<file path="src/rtl/serial_word_receiver_pkg.sv">
// Shared definitions for the serial word receiver: FSM state encoding and
// frame bit-order constants.
package serial_word_receiver_pkg;

    typedef enum logic {
        ST_IDLE  = 1'b0,
        ST_SHIFT = 1'b1
    } state_t;

    localparam logic DIR_LSB_FIRST = 1'b0;
    localparam logic DIR_MSB_FIRST = 1'b1;

endpackage

</file>
<file path="src/rtl/serial_word_receiver_if.sv">
// Valid/ready word port between the receiver's holding buffer and its consumer.
interface serial_word_receiver_if #(
    parameter int n = 64
);

    logic [n-1:0] out;
    logic         out_valid;
    logic         out_ready;

    modport master (
        output out,
        output out_valid,
        input  out_ready
    );

    modport slave (
        input  out,
        input  out_valid,
        output out_ready
    );

endinterface

</file>
<file path="src/rtl/serial_word_receiver_rx_shift_core.sv">
// Shift register, bit counter and latched bit order for one incoming frame.
// o_nextWord is the value the register takes on a shift, so the parent can
// capture a complete word on the same edge as the final bit.
module rx_shift_core
    import serial_word_receiver_pkg::*;
#(
    parameter int n = 64
) (
    input  logic         clk,
    input  logic         reset,
    input  logic         i_start,
    input  logic         i_direction,
    input  logic         i_shiftEn,
    input  logic         i_bit,
    output logic [n-1:0] o_nextWord,
    output logic         o_done
);

    localparam int CW = $clog2(n) + 1;

    logic [n-1:0]  r_sreg;
    logic [CW-1:0] r_count;
    logic          r_dir;

    always_comb begin
        if (r_dir == DIR_MSB_FIRST) begin
            o_nextWord = {r_sreg[n-2:0], i_bit};
        end else begin
            o_nextWord = {i_bit, r_sreg[n-1:1]};
        end
        o_done = i_shiftEn && (r_count == CW'(n - 1));
    end

    // The counter returns to zero on the final bit, so it never passes n-1.
    always_ff @(posedge clk or negedge reset) begin
        if (!reset) begin
            r_sreg  <= '0;
            r_count <= '0;
            r_dir   <= DIR_LSB_FIRST;
        end else if (i_start) begin
            r_sreg  <= '0;
            r_count <= '0;
            r_dir   <= i_direction;
        end else if (i_shiftEn) begin
            r_sreg  <= o_nextWord;
            r_count <= o_done ? '0 : r_count + CW'(1);
        end
    end

endmodule

</file>
<file path="src/rtl/serial_word_receiver.sv">
// Serial-to-parallel receiver: frame FSM, one-word holding buffer on a
// valid/ready port, and a sticky overrun flag for dropped words.
module serial_word_receiver
    import serial_word_receiver_pkg::*;
#(
    parameter int n = 64
) (
    input  logic                   clk,
    input  logic                   reset,
    input  logic                   start,
    input  logic                   direction,
    input  logic                   I,
    input  logic                   bit_valid,
    serial_word_receiver_if.master wordPort,
    output logic                   busy,
    output logic                   overrun,
    input  logic                   clear_overrun
);

    state_t       r_state;
    state_t       w_nextState;
    logic         w_shiftEn;
    logic         w_done;
    logic [n-1:0] w_nextWord;
    logic         w_bufFree;
    logic         w_load;
    logic         w_drop;
    logic [n-1:0] r_out;
    logic         r_outValid;
    logic         r_overrun;

    assign w_shiftEn = (r_state == ST_SHIFT) && !start && bit_valid;

    rx_shift_core #(
        .n(n)
    ) u_core (
        .clk        (clk),
        .reset      (reset),
        .i_start    (start),
        .i_direction(direction),
        .i_shiftEn  (w_shiftEn),
        .i_bit      (I),
        .o_nextWord (w_nextWord),
        .o_done     (w_done)
    );

    always_ff @(posedge clk or negedge reset) begin
        if (!reset) begin
            r_state <= ST_IDLE;
        end else begin
            r_state <= w_nextState;
        end
    end

    always_comb begin
        w_nextState = r_state;
        case (r_state)
            ST_IDLE: begin
                if (start) begin
                    w_nextState = ST_SHIFT;
                end
            end
            ST_SHIFT: begin
                if (start) begin
                    w_nextState = ST_SHIFT;
                end else if (w_done) begin
                    w_nextState = ST_IDLE;
                end
            end
            default: w_nextState = ST_IDLE;
        endcase
    end

    always_comb begin
        busy = (r_state == ST_SHIFT);
    end

    // The buffer counts as free if it is empty or being drained on this edge.
    assign w_bufFree = !r_outValid || wordPort.out_ready;
    assign w_load    = w_done && w_bufFree;
    assign w_drop    = w_done && !w_bufFree;

    always_ff @(posedge clk or negedge reset) begin
        if (!reset) begin
            r_out      <= '0;
            r_outValid <= 1'b0;
        end else if (w_load) begin
            r_out      <= w_nextWord;
            r_outValid <= 1'b1;
        end else if (r_outValid && wordPort.out_ready) begin
            r_outValid <= 1'b0;
        end
    end

    always_ff @(posedge clk or negedge reset) begin
        if (!reset) begin
            r_overrun <= 1'b0;
        end else if (w_drop) begin
            r_overrun <= 1'b1;
        end else if (clear_overrun) begin
            r_overrun <= 1'b0;
        end
    end

    assign wordPort.out       = r_out;
    assign wordPort.out_valid = r_outValid;
    assign overrun            = r_overrun;

endmodule

</file>
<file path="src/flat_wrapper.sv">
// flat-port wrapper written by rule: the top's interface ports become plain ports
module serial_word_receiver_flat import serial_word_receiver_pkg::*;
#(
    parameter int n = 64
)
  (clk, reset, start, direction, I, bit_valid, busy, overrun, clear_overrun, wordPort_out, wordPort_out_valid, wordPort_out_ready);
  serial_word_receiver_if #(.n(n)) wordPort_i ();
  input  logic clk;
  input  logic reset;
  input  logic start;
  input  logic direction;
  input  logic I;
  input  logic bit_valid;
  output logic busy;
  output logic overrun;
  input  logic clear_overrun;
  output wire logic [$bits(wordPort_i.out)-1:0] wordPort_out;
  output wire logic [$bits(wordPort_i.out_valid)-1:0] wordPort_out_valid;
  input wire logic [$bits(wordPort_i.out_ready)-1:0] wordPort_out_ready;
  assign wordPort_out = wordPort_i.out;
  assign wordPort_out_valid = wordPort_i.out_valid;
  assign wordPort_i.out_ready = wordPort_out_ready;
  serial_word_receiver #(.n(n)) u_core (.clk(clk), .reset(reset), .start(start), .direction(direction), .I(I), .bit_valid(bit_valid), .wordPort(wordPort_i), .busy(busy), .overrun(overrun), .clear_overrun(clear_overrun));
endmodule
</file>
<file path="config.mk">
export PLATFORM = ihp-sg13g2
export DESIGN_NAME = serial_word_receiver_flat
export DESIGN_NICKNAME = d
export VERILOG_FILES = /design/src/rtl/serial_word_receiver_pkg.sv /design/src/rtl/serial_word_receiver_if.sv /design/src/rtl/serial_word_receiver_rx_shift_core.sv /design/src/rtl/serial_word_receiver.sv /design/src/flat_wrapper.sv
export SDC_FILE = /design/constraint.sdc
export NUM_CORES = 1
export LEC_CHECK = 0
export ABC_AREA = 1
export ABC_CLOCK_PERIOD_IN_PS = 1000
export BUFFER_PORTS_ARGS = -buffer_cell sg13g2_buf_4
export CAP_MARGIN = 0
export CORE_MARGIN = 25
export CORE_UTILIZATION = 53
export DETAILED_ROUTE_END_ITERATION = 8
export PLACE_DENSITY = 0.78
export SLEW_MARGIN = 20
export SYNTH_ARGS = -nofsm -noshare
export SYNTH_HDL_FRONTEND = slang
export SYNTH_SLANG_ARGS = --single-unit
</file>
<file path="constraint.sdc">
create_clock -name clk -period 1 [get_ports clk]
set_input_delay 0.25 -clock clk [delete_from_list [all_inputs] [get_ports clk]]
set_output_delay 0.25 -clock clk [all_outputs]
set_load 0.005 [all_outputs]
</file>
<file path="ihp-sg13g2_excerpts/config.mk">
# From ihp-sg13g2/config.mk (excerpt)
# The design's config.mk overrides what is set with ?=.
export DONT_USE_CELLS += \
sg13g2_lgcp_1 \
sg13g2_sighold \
sg13g2_slgcp_1 \
sg13g2_dfrbp_2
export CORE_MARGIN ?= 17.5
export PLACE_DENSITY ?= 0.65
export MIN_ROUTING_LAYER    ?= Metal2
export MAX_ROUTING_LAYER    ?= Metal5
</file>
<file path="ihp-sg13g2_excerpts/tech.lef">
# From ihp-sg13g2/lef/sg13g2_tech.lef (excerpt)
LAYER Metal2
  TYPE ROUTING ;
  DIRECTION VERTICAL ;
  PITCH 0.48 ;
  WIDTH 0.20 ;
END Metal2
LAYER Metal3
  TYPE ROUTING ;
  DIRECTION HORIZONTAL ;
  PITCH 0.42 ;
  WIDTH 0.20 ;
END Metal3
LAYER Metal4
  TYPE ROUTING ;
  DIRECTION VERTICAL ;
  PITCH 0.48 ;
  WIDTH 0.20 ;
END Metal4
LAYER Metal5
  TYPE ROUTING ;
  DIRECTION HORIZONTAL ;
  PITCH 0.42 ;
  WIDTH 0.20 ;
END Metal5
# From ihp-sg13g2/lef/sg13g2_stdcell.lef (excerpt)
SITE CoreSite
  CLASS CORE ;
  SIZE 0.48 BY 3.78 ;
END CoreSite
</file>
<file path="ihp-sg13g2_excerpts/setRC.tcl">
# From ihp-sg13g2/setRC.tcl (excerpt)
# Resistance in kohm and capacitance in pF, per um of wire. Final timing uses extracted values instead.
set_layer_rc -layer Metal2 -resistance 2.53519E-03 -capacitance 1.69121E-04
set_layer_rc -layer Metal3 -resistance 1.54329E-03 -capacitance 1.82832E-04
set_layer_rc -layer Metal4 -resistance 6.31424E-04 -capacitance 1.66454E-04
set_layer_rc -layer Metal5 -resistance 6.84051E-04 -capacitance 8.57431E-05
set_wire_rc -signal -resistance 2.07259E-03 -capacitance 1.73072E-04
set_wire_rc -clock -resistance 2.48603E-03 -capacitance 1.44812E-04
</file>
<file path="ihp-sg13g2_excerpts/cells.lib">
/* Excerpt of the cell library that the flow read, with its values unchanged. It holds, for a
   selection of cell families, the type with the most total area after synthesis (run 1). Some cells
   of the worst setup path after synthesis (run 1) are included. Some of that path's arcs have their
   delay table, in full. Other cells, attributes and tables are omitted. */
/* ihp-sg13g2/lib/sg13g2_stdcell_typ_1p20V_25C.lib */
library (sg13g2_stdcell_typ_1p20V_25C) {
  delay_model : table_lookup;
  capacitive_load_unit (1,pf);
  leakage_power_unit : "1pW";
  time_unit : "1ns";
  voltage_unit : "1V";
  nom_temperature : 25;
  nom_voltage : 1.2;
  operating_conditions (sg13g2_stdcell_typ_1p20V_25C) {
    process : 1;
    temperature : 25;
    voltage : 1.2;
  }
  lu_table_template (TIMING_DELAY_7x7ds1) {
    variable_1 : input_net_transition;
    variable_2 : total_output_net_capacitance;
  }
  cell (sg13g2_buf_8) {
    area : 23.5872;
    pin (X) {
      direction : "output";
      function : "A";
      timing () {
        related_pin : "A";
        timing_sense : positive_unate;
        timing_type : combinational;
        cell_fall (TIMING_DELAY_7x7ds1) {
          index_1 ("0.0186, 0.0966, 0.174, 0.3294, 0.6408, 1.263, 2.5074");
          index_2 ("0.001, 0.1872, 0.312, 0.5184, 0.864, 1.44, 2.4");
          values ( \
            "0.0630408, 0.128584, 0.164302, 0.222447, 0.319423, 0.480942, 0.749679", \
            "0.100198, 0.166951, 0.202729, 0.260967, 0.357986, 0.519298, 0.787991", \
            "0.124937, 0.193854, 0.229647, 0.287936, 0.384826, 0.546217, 0.814808", \
            "0.160674, 0.234479, 0.270332, 0.328381, 0.425315, 0.58644, 0.855168", \
            "0.209615, 0.292884, 0.329405, 0.386781, 0.483137, 0.643491, 0.912004", \
            "0.270826, 0.368124, 0.405768, 0.465241, 0.5607, 0.720198, 0.98756", \
            "0.347584, 0.465706, 0.509064, 0.569767, 0.666411, 0.82741, 1.09411" \
          );
        }
      }
    }
    pin (A) {
      direction : "input";
      capacitance : 0.00856578;
    }
  }
  cell (sg13g2_dfrbpq_1) {
    area : 48.9888;
    cell_leakage_power : 510.516;
    pin (Q) {
      direction : "output";
      function : "IQ";
    }
    pin (CLK) {
      direction : "input";
      capacitance : 0.00276968;
    }
    pin (D) {
      direction : "input";
      capacitance : 0.00141962;
    }
    pin (RESET_B) {
      direction : "input";
      capacitance : 0.00508666;
    }
    ff (IQ,IQN) {
      clear : "RESET_B'";
      clocked_on : "CLK";
      next_state : "D";
    }
  }
  cell (sg13g2_inv_1) {
    area : 5.4432;
    cell_leakage_power : 63.0032;
    pin (Y) {
      direction : "output";
      function : "!(A)";
    }
    pin (A) {
      direction : "input";
      capacitance : 0.00286745;
    }
  }
  cell (sg13g2_nand2_1) {
    area : 7.2576;
    cell_leakage_power : 81.2456;
    pin (Y) {
      direction : "output";
      function : "!(A*B)";
    }
    pin (A) {
      direction : "input";
      capacitance : 0.00288593;
    }
    pin (B) {
      direction : "input";
      capacitance : 0.00297812;
    }
  }
  cell (sg13g2_nand3_1) {
    area : 9.072;
    pin (Y) {
      direction : "output";
      function : "!(A*B*C)";
      timing () {
        related_pin : "B";
        timing_sense : negative_unate;
        timing_type : combinational;
        cell_fall (TIMING_DELAY_7x7ds1) {
          index_1 ("0.0186, 0.0966, 0.174, 0.3294, 0.6408, 1.263, 2.5074");
          index_2 ("0.001, 0.0234, 0.039, 0.0648, 0.108, 0.18, 0.3");
          values ( \
            "0.0533148, 0.188643, 0.281644, 0.435409, 0.692412, 1.12095, 1.83511", \
            "0.0793009, 0.223065, 0.316535, 0.470481, 0.727995, 1.15692, 1.87092", \
            "0.0964369, 0.254611, 0.349713, 0.504202, 0.761771, 1.19054, 1.9057", \
            "0.119542, 0.308527, 0.411013, 0.569884, 0.82877, 1.25777, 1.97299", \
            "0.151558, 0.395689, 0.514605, 0.689952, 0.960926, 1.39386, 2.10871", \
            "0.19783, 0.52577, 0.675432, 0.886294, 1.19177, 1.65365, 2.38264", \
            "0.268195, 0.709684, 0.911292, 1.18024, 1.55747, 2.09096, 2.88425" \
          );
        }
      }
    }
    pin (A) {
      direction : "input";
      capacitance : 0.00287977;
    }
    pin (B) {
      direction : "input";
      capacitance : 0.00300949;
    }
    pin (C) {
      direction : "input";
      capacitance : 0.00297917;
    }
  }
  cell (sg13g2_o21ai_1) {
    area : 9.072;
    cell_leakage_power : 126.64;
    pin (Y) {
      direction : "output";
      function : "!((A1+A2)*B1)";
    }
    pin (A1) {
      direction : "input";
      capacitance : 0.00337155;
    }
    pin (A2) {
      direction : "input";
      capacitance : 0.0033406;
    }
    pin (B1) {
      direction : "input";
      capacitance : 0.00320963;
    }
  }
}
</file>
; ---- The excerpt's cells in the synthesized netlist (run 1)
[synth_cell_usage]
columns = cell, n, area_um2
row1 = dfrbpq_1, 139, 6809.4
row2 = nand2_1, 202, 1466.0
row3 = o21ai_1, 131, 1188.4
row4 = inv_1, 70, 381.0
row5 = buf_8, 2, 47.2
row6 = nand3_1, 3, 27.2
row7 = other types (17), 208, 2338.7
row8 = all cells, 755, 12258.0

; ---- Worst setup path after synthesis (run 1), arc by arc
; Ideal clock, no wire load.
[synth_launch]
path_type = in2reg
input_arrival_ns = 0.2500
[synth_arcs]
columns = cell, pins, edges, input_transition_ns, fanout, load_cap_pF, arc_delay_ns
row1 = buf_4, A->X, fall->fall, 0.0000, 6, 0.0228, 0.0686
row2 = inv_2, A->Y, fall->rise, 0.0317, 3, 0.0120, 0.0375
row3 = nand2_2, B->Y, rise->fall, 0.0338, 3, 0.0114, 0.0615
row4 = nor2_2, B->Y, fall->rise, 0.0490, 4, 0.0119, 0.0749
row5 = nand3_1, B->Y, rise->fall, 0.0711, 1, 0.0084, 0.1175
row6 = buf_8, A->X, fall->fall, 0.0970, 10, 0.1120, 0.1401
row7 = buf_16, A->X, fall->fall, 0.0583, 10, 0.0550, 0.0917
row8 = nand2_2, A->Y, fall->rise, 0.0274, 1, 0.0029, 0.0254
row9 = nand2_1, A->Y, rise->fall, 0.0240, 1, 0.0014, 0.0335
[synth_path_end]
t_arrival_ns = 0.9008
t_required_ns = 0.8806
slack_ns = -0.0201

==> flow_summary.json, run 1 <==
{
  "status": "complete, but fails checks",
  "violations": "fanout limit, setup timing",
  "place_ws_ps": -275,
  "relSlewSlack": 0.928,
  "reg2reg_from": "u_core.busy",
  "h-tree-depth": 5,
  "critPathMaxFanout": 7,
  "worst_slack_ps": -128,
  "boundaryPins": 75,
  "cts_tree": "done",
  "leakagePower_nw": 521,
  "clk_latency_ps": 370,
  "dr_total_vias": 6130,
  "drv_slew": 0,
  "cts_sinks": 139,
  "fmax_mhz": 887,
  "cts_root_buf": "buf_8",
  "hold_violations": 0,
  "end_kind": "flip-flop",
  "syn_area_per_cell_sq_um": 16.2,
  "grt_max_degree": 17,
  "numCtsBuffers": 49,
  "cp-start-kind": "flip-flop",
  "rows": 39,
  "final_nets": 993,
  "finalSetupViolCount": 64,
  "fin_crit_sh": 1.13,
  "synth-xor-area-share": 0,
  "yosys.area.top_type_share": 0.556,
  "dieHeight_um": 202,
  "holdCritPathClass": "primary input to flip-flop",
  "synth_top_area_cell": "dfrbpq_1",
  "yosys.area_share.simple": 0.247,
  "finalPower_mw": 14.9,
  "routed_wirelength_um": 26200,
  "finalCriticalPeriod_ps": 1130,
  "layout_common_cells": "nand2_1, dfrbpq_1, o21ai_1",
  "portBuffers": 74,
  "synth_comb_area_leader": "simple AND/OR/NAND/NOR gates",
  "required_ps": 1240,
  "critPathLaunch": "u_core.busy",
  "die_area_sq_um": 40800,
  "clock_path_buffers": 3,
  "holdWs_ps": 81.1,
  "rsz0062_at_grt": "yes",
  "synth_seq_cells": 139,
  "drv_fanout": 1,
  "routedWlPerCell_um": 26.3,
  "cap_violations": 0,
  "die_w_um": 202,
  "pwr-share-seq": 0.506,
  "start_util": 0.550,
  "grt_pass1_vias": 5916,
  "clk_pin_slew_ps": 30,
  "finalNonFillerCells": 994,
  "synthMuxAreaShare": 0.00148,
  "synth_area_leaders": "dfrbpq_1, nand2_1, o21ai_1",
  "worstPathArrival_ps": 1370,
  "grt_overflow_total": 0,
  "worst_pin_slew_ps": 181,
  "ys_seq_area_frac": 0.556,
  "yosysUniqueCellTypes": 23,
  "place_inst": 917,
  "clockPowerShare": 0.455,
  "skew_ps": 6.02,
  "critPathKind": "flip-flop to flip-flop",
  "nWellTaps": 0,
  "intPower_mw": 12.6,
  "layout_commonest_cell": "nand2_1",
  "powerDensity_nw_per_um2": 887,
  "drive_gt1_frac": 0.329,
  "post-dp-hpwl_um": 18400,
  "area_delta_synth_final_pct": 37.3,
  "antenna_found_initial": 0,
  "p_sw_frac": 0.157,
  "ir_drop_mv": 33.2,
  "core_area_sq_um": 22300,
  "crit_chain": "nand2_2, inv_2, nand2_2, nor2_2, buf_8, buf_16, buf_8, nand4_1, nand2_1",
  "hold_start": "clear_overrun",
  "firstDrtPassIters": 4,
  "grt_pass1_wl_um": 39700,
  "grt.total_usage": 0.0815,
  "place_congestion": 0.481,
  "hold_buffers": 0,
  "antennaDiodeCount": 0,
  "ant_nets": 0,
  "combPwrFrac": 0.039,
  "synth_compound_area_frac": 0.0993,
  "tns_ps": -2820,
  "netlist_area_sq_um": 12300,
  "synthesis.nets": 763,
  "ys_warn_count": 1,
  "via_per_inst": 6.17,
  "drtIter0Drc": 436,
  "power.switching_mw": 2.34,
  "drc": 0,
  "max_stage_delay_ps": 190,
  "cp_slowest_cell": "dfrbpq_2",
  "synthCells": 755
}
==> per-stage QoR <==
step | instance area, sq um | utilization
after floorplan | 12300 | -
after global routing | 16800 | 0.755
final | 16800 | 0.755
after CTS | 16500 | 0.738
after global placement | 14400 | 0.648
after detailed placement | 14400 | 0.648
==> state kept, by name (all words and copies together), names as in the netlist <==
register and flops:
u_core.busy 1, u_core.u_core.r_sreg 64, u_core.wordPort.out 64, u_core.wordPort.out_valid 1
u_core.u_core.r_dir 1, u_core.u_core.r_count 7, u_core.overrun 1
==> critical path, delay by kind of cell, from the launching register on <==
| family | cells | cell delay, ps |
|---|---|---|
| buffers and inverters | 4 | 320 |
| AND/OR/NAND/NOR | 5 | 480 |
| flip-flops | 1 | 190 |
==> synth_stat cells (all sizes together) <==
| cell type | instances |
|---|---|
| buf | 60 |
| nand3b | 1 |
| a21oi | 2 |
| nor2 | 7 |
| a22oi | 1 |
| nand2 | 265 |
| nand2b | 3 |
| nor3 | 5 |
| mux2 | 1 |
| nand3 | 3 |
| dfrbpq | 139 |
| nor2b | 1 |
| nand4 | 64 |
| inv | 72 |
| o21ai | 131 |
==> power groups by stage <==
| stage | clock, mW | sequential, mW | combinational, mW |
|---|---|---|---|
| 2_1_floorplan | 0 | 7.61 | 0.192 |
| 3_3_place_gp | 0 | 7.61 | 0.523 |
| 3_5_place_dp | 0 | 7.61 | 0.539 |
| 4_1_cts | 6.83 | 7.55 | 0.551 |
| 5_1_grt | 7.12 | 7.55 | 0.624 |
| 6_report | 6.79 | 7.55 | 0.586 |
==> cell families after synthesis <==
family,Yosys count
buffers and inverters,132
multiplexers,1
AND/OR/NAND/NOR,349
AO/OA/AOI/OAI,134
flip-flops,139
==> final cells by class <==
type	count	area (sq um)
inverter	72	403
timing repair buffer	239	3690
clock inverter	11	59.9
sequential	139	6810
fill	843	5460
clock buffer	49	1500
multi-input combinational	484	4360
==> layer usage <==
metal | vias to the layer above | wire length (um) | GRT usage
Metal1 | 3060 | - | -
Metal2 | 2814 | 14700 | 0.223
Metal3 | 252 | 10000 | 0.114
Metal5 | - | 52 | 0
Metal4 | 4 | 1360 | 0.00148
==> final timing paths <==
kind,to,slack (ps),cells after the start
min in group asynchronous,u_core.wordPort.out[25],200,2
worst max register to register,u_core.wordPort.out[54],-130,9
worst max-delay path,u_core.wordPort.out[54],-130,9
max in group asynchronous,u_core.wordPort.out[4],550,3
worst min-delay path,u_core.overrun,80,3
worst min register to register,u_core.wordPort.out[43],290,2
==> timing repair <==
| action | in CTS | in global routing |
|---|---|---|
| setup buffers | 14 | 8 |
| pin swaps | 17 | 22 |
| endpoints found under the setup margin | 105 | 130 |
| cloned | 0 | 0 |
| resized for setup | 44 | 57 |
Note: power is estimated with default switching activity, not from simulation.
==> inputs of run 2 (changes only) <==
--- a/config.mk
+++ b/config.mk
@@ -13,6 +13,8 @@
 export CORE_UTILIZATION = 53
 export DETAILED_ROUTE_END_ITERATION = 8
 export PLACE_DENSITY = 0.78
+export RECOVER_POWER = 25
+export SKIP_CTS_REPAIR_TIMING = 1
 export SLEW_MARGIN = 20
 export SYNTH_ARGS = -nofsm -noshare
 export SYNTH_HDL_FRONTEND = slang
==> flow_summary.json, run 2 (synthesis results as in run 1) <==
{
  "status": "complete, but fails checks",
  "violations": "fanout limit, setup timing",
  "clock_path_buffers": 3,
  "core_area_sq_um": 22300,
  "critPathTopFamily": "simple AND/OR/NAND/NOR gates",
  "drive_gt1_frac": 0.297,
  "crit_buf_inv": 3,
  "grt.total_usage": 0.0801,
  "routed_wirelength_um": 25500,
  "routedWlPerCell_um": 25.8,
  "dr_total_vias": 6073,
  "holdWs_ps": 82.6,
  "required_ps": 1240,
  "drv_slew": 0,
  "crit_chain": "nand3_1, nor3_2, buf_2, buf_8, buf_16, nand4_1, nand2_2",
  "finalInstanceArea_sq_um": 16500,
  "worst_pin_slew_ps": 226,
  "rsz0062_at_grt": "yes",
  "portBuffers": 74,
  "clk_pin_slew_ps": 20,
  "end_kind": "flip-flop",
  "fillers": 884,
  "final_nets": 986,
  "tns_ps": -4940,
  "critPathMaxFanout": 8,
  "h-tree-depth": 5,
  "hold_violations": 0,
  "start_util": 0.550,
  "ir_drop_mv": 12.6,
  "grt_pass1_vias": 5826,
  "holdCritPathClass": "primary input to flip-flop",
  "firstDrtPassIters": 4,
  "max_stage_delay_ps": 180,
  "cp_slowest_cell": "dfrbpq_2",
  "cts_root_buf": "buf_8",
  "layout_common_cells": "nand2_1, dfrbpq_1, o21ai_1",
  "drtIter0Drc": 424,
  "finalCriticalPeriod_ps": 1150,
  "grt_overflow_total": 0,
  "cap_violations": 0,
  "skew_ps": 5.65,
  "rows": 39,
  "boundaryPins": 75,
  "leakagePower_nw": 527,
  "area_delta_synth_final_pct": 34.7,
  "antennaDiodeCount": 0,
  "place_congestion": 0.481,
  "fin_crit_sh": 1.15,
  "dieHeight_um": 202,
  "worstPathArrival_ps": 1390,
  "nWellTaps": 0,
  "clk_latency_ps": 370,
  "via_per_inst": 6.15,
  "grt_max_degree": 17,
  "post-dp-hpwl_um": 18400,
  "cts_tree": "done",
  "die_area_sq_um": 40800,
  "critPathKind": "flip-flop to flip-flop",
  "antenna_found_initial": 0,
  "ant_nets": 0,
  "fmax_mhz": 869,
  "worst_slack_ps": -151,
  "relSlewSlack": 0.910,
  "cp-start-kind": "flip-flop",
  "place_area_sq_um": 14400,
  "die_w_um": 202,
  "numCtsBuffers": 49,
  "layout_commonest_cell": "nand2_1",
  "finalSetupViolCount": 67,
  "drv_fanout": 1,
  "cts_sinks": 139,
  "powerDensity_nw_per_um2": 901,
  "drc": 0,
  "grt_pass1_wl_um": 38900
}
run 2: worst reg2reg max path, stage delays in order, from the launching register on:
cell and delay [ps]:
dfrbpq_2 180, nand3_1 140, nor3_2 140, buf_2 130, buf_8 100, buf_16 70, nand4_1 180, nand2_2 80
run 2: routing by layer:
layer | vias to the layer above | global-route usage | wire, um
Metal1 | 3044 | - | -
Metal2 | 2790 | 0.217 | 14300
Metal3 | 239 | 0.113 | 9930
Metal4 | 0 | 0.00138 | 1290
Metal5 | - | 0 | 0
run 2: path summary, 6_finish.rpt:
path	from	slack (ps)	depth (start not counted)	end
setup / recovery	u_core.u_core.r_count[2]	-150	7	u_core.wordPort.out[51]
hold / removal	clear_overrun	80	3	u_core.overrun
setup reg to reg	u_core.u_core.r_count[2]	-150	7	u_core.wordPort.out[51]
hold reg to reg	u_core.wordPort.out[5]	290	2	u_core.wordPort.out[5]
max in group asynchronous	reset	270	3	u_core.u_core.r_sreg[18]
min in group asynchronous	reset	290	2	u_core.u_core.r_sreg[52]
run 2: cell type report:
class	count	area (sq um)	share of cell area
clock inverter	11	59.9	0.00363
multi-input combinational	484	4300	0.260
clock buffer	49	1500	0.0911
timing repair buffer	232	3430	0.208
sequential	139	6820	0.413
inverter	72	403	0.0244
run 2: power breakdown:
group | switching, mW | internal [mW] | total (mW)
logic | 0.308 | 0.246 | 0.553
clock network | 2.00 | 4.77 | 6.77
registers | 0.00703 | 7.55 | 7.55
run 2: through the flow:
step	total power [mW]	std cells	utilization	setup slack [ps]
4_1_cts	14.9	977	0.718	-203
3_5_place_dp	8.15	917	0.648	-275
3_3_place_gp	8.13	917	0.648	-196
6_report	14.9	987	0.741	-151
5_1_grt	15.3	987	0.741	-215
2_1_floorplan	7.80	755	-	-19.1
==> inputs of run 3 (changes only) <==
--- a/config.mk
+++ b/config.mk
@@ -10,9 +10,9 @@
 export BUFFER_PORTS_ARGS = -buffer_cell sg13g2_buf_4
 export CAP_MARGIN = 0
 export CORE_MARGIN = 25
-export CORE_UTILIZATION = 53
+export CORE_UTILIZATION = 43
 export DETAILED_ROUTE_END_ITERATION = 8
-export PLACE_DENSITY = 0.78
+export PLACE_DENSITY = 0.65
 export RECOVER_POWER = 25
 export SKIP_CTS_REPAIR_TIMING = 1
 export SLEW_MARGIN = 20
==> flow_summary.json, run 3 (synthesis results as in run 1) <==
{
  "drive_gt1_frac": 0.311,
  "routedWlPerCell_um": 24.6,
  "place_congestion": 0.501,
  "antenna_found_initial": 0,
  "final_nets": 985,
  "area_delta_synth_final_pct": 36.3,
  "finalInstanceArea_sq_um": 16700,
  "die_area_sq_um": 47900,
  "violations": "fanout limit, setup timing",
  "layout_commonest_cell": "nand2_1",
  "rows": 44,
  "critPathMaxFanout": 7,
  "finalPower_mw": 14.8,
  "max_stage_delay_ps": 180,
  "relSlewSlack": 0.905,
  "critPathKind": "flip-flop to flip-flop",
  "holdCritPathClass": "primary input to flip-flop",
  "hold_violations": 0,
  "drv_slew": 0,
  "combPwrFrac": 0.034,
  "use_metal4": 0.00119,
  "dieHeight_um": 219,
  "cp_slowest_cell": "dfrbpq_1",
  "routed_wirelength_um": 24300,
  "finalNonFillerCells": 986,
  "post-route-util": 0.598,
  "antennaDiodeCount": 0,
  "clk_pin_slew_ps": 30,
  "core_area_sq_um": 27900,
  "drtIter0Drc": 389,
  "crit_chain": "nand3_1, nor3_2, buf_2, buf_8, buf_16, nand4_1, nand2_1",
  "leakagePower_nw": 854,
  "numCtsBuffers": 49,
  "cp-start-kind": "flip-flop",
  "clock_path_buffers": 3,
  "clk_latency_ps": 370,
  "nWellTaps": 0,
  "fin_crit_sh": 1.17,
  "intPower_mw": 12.5,
  "required_ps": 1240,
  "grt_pass1_vias": 5888,
  "worstPathArrival_ps": 1410,
  "skew_ps": 10.2,
  "grt.total_usage": 0.0667,
  "fmax_mhz": 858,
  "drc": 0,
  "grt_busiest_layer": "Metal2",
  "dr_total_vias": 5867,
  "status": "complete, but fails checks",
  "worst_pin_slew_ps": 238,
  "ant_nets": 0,
  "cts_root_buf": "buf_8",
  "tns_ps": -6720,
  "drv_fanout": 1,
  "use_metal3": 0.101,
  "place_inst": 918,
  "cap_violations": 0,
  "ir_drop_mv": 17.9,
  "h-tree-depth": 5,
  "via_per_inst": 5.95,
  "finalCriticalPeriod_ps": 1170,
  "grt_overflow_total": 0,
  "grt_pass1_wl_um": 37900,
  "end_kind": "flip-flop",
  "rsz0062_at_grt": "yes",
  "die_w_um": 219,
  "portBuffers": 74,
  "powerDensity_nw_per_um2": 889,
  "use_metal2": 0.172,
  "start_util": 0.439,
  "worst_slack_ps": -165,
  "pwr-share-seq": 0.509,
  "firstDrtPassIters": 5,
  "cts_sinks": 139,
  "post-dp-hpwl_um": 18000,
  "place_area_sq_um": 14600,
  "fillers": 1419,
  "cts_tree": "done",
  "boundaryPins": 75,
  "clockPowerShare": 0.457,
  "place_ws_ps": -216,
  "p_sw_frac": 0.157,
  "finalSetupViolCount": 67,
  "power.switching_mw": 2.33,
  "layout_common_cells": "nand2_1, dfrbpq_1, o21ai_1",
  "grt_max_degree": 17,
  "holdWs_ps": 87.4
}
==> run 3: cell types whose count changed in the layout (fill, tap and decap cells not counted), moves of 4 or more <==
cell | previous run | this run
nand2_2 | 70 | 85
buf_16 | 25 | 32
buf_8 | 79 | 72
dfrbpq_2 | 4 | 0
dfrbpq_1 | 135 | 139
buf_1 | 70 | 66
buf_2 | 23 | 27
nand2_1 | 195 | 180
==> run 3: worst paths after layout <==
check | startpoint | to | slack [ps] | depth (start not counted)
setup reg to reg | u_core.u_core.r_count[4] | u_core.wordPort.out[34] | -170 | 7
setup / recovery | u_core.u_core.r_count[4] | u_core.wordPort.out[34] | -170 | 7
max in group asynchronous | reset | u_core.wordPort.out[2] | 170 | 4
hold / removal | clear_overrun | u_core.overrun | 90 | 3
hold reg to reg | u_core.wordPort.out[41] | u_core.wordPort.out[41] | 290 | 2
min in group asynchronous | reset | u_core.wordPort.out[13] | 410 | 2
==> run 3: power groups by stage <==
stage	combinational (mW)	sequential [mW]	clock (mW)
after floorplan	0.192	7.61	0
after global placement	0.496	7.61	0
after detailed placement	0.506	7.61	0
after CTS	0.509	7.55	6.85
after global routing	0.553	7.55	7.15
final	0.509	7.55	6.79
==> run 3: worst max-delay path: cells and delay by family, from the launching register on <==
kind / cells / cell delay (ps)
AND/OR/NAND/NOR: 4 / 540
flip-flops: 1 / 180
buffers and inverters: 3 / 310
==> run 3: cell type report <==
type                       instances  area [sq um]  share of cell area
timing repair buffer             231          3570               0.214
clock buffer                      49          1500              0.0900
sequential                       139          6810               0.408
inverter                          72           403              0.0241
clock inverter                    11          59.9             0.00358
multi-input combinational        484          4350               0.261
==> run 3: routing by layer <==
layer   vias up  routed length, um
Metal2     2706              13700
Metal3      126               9810
Metal5        -                 29
Metal4        3                745
Metal1     3032                  -
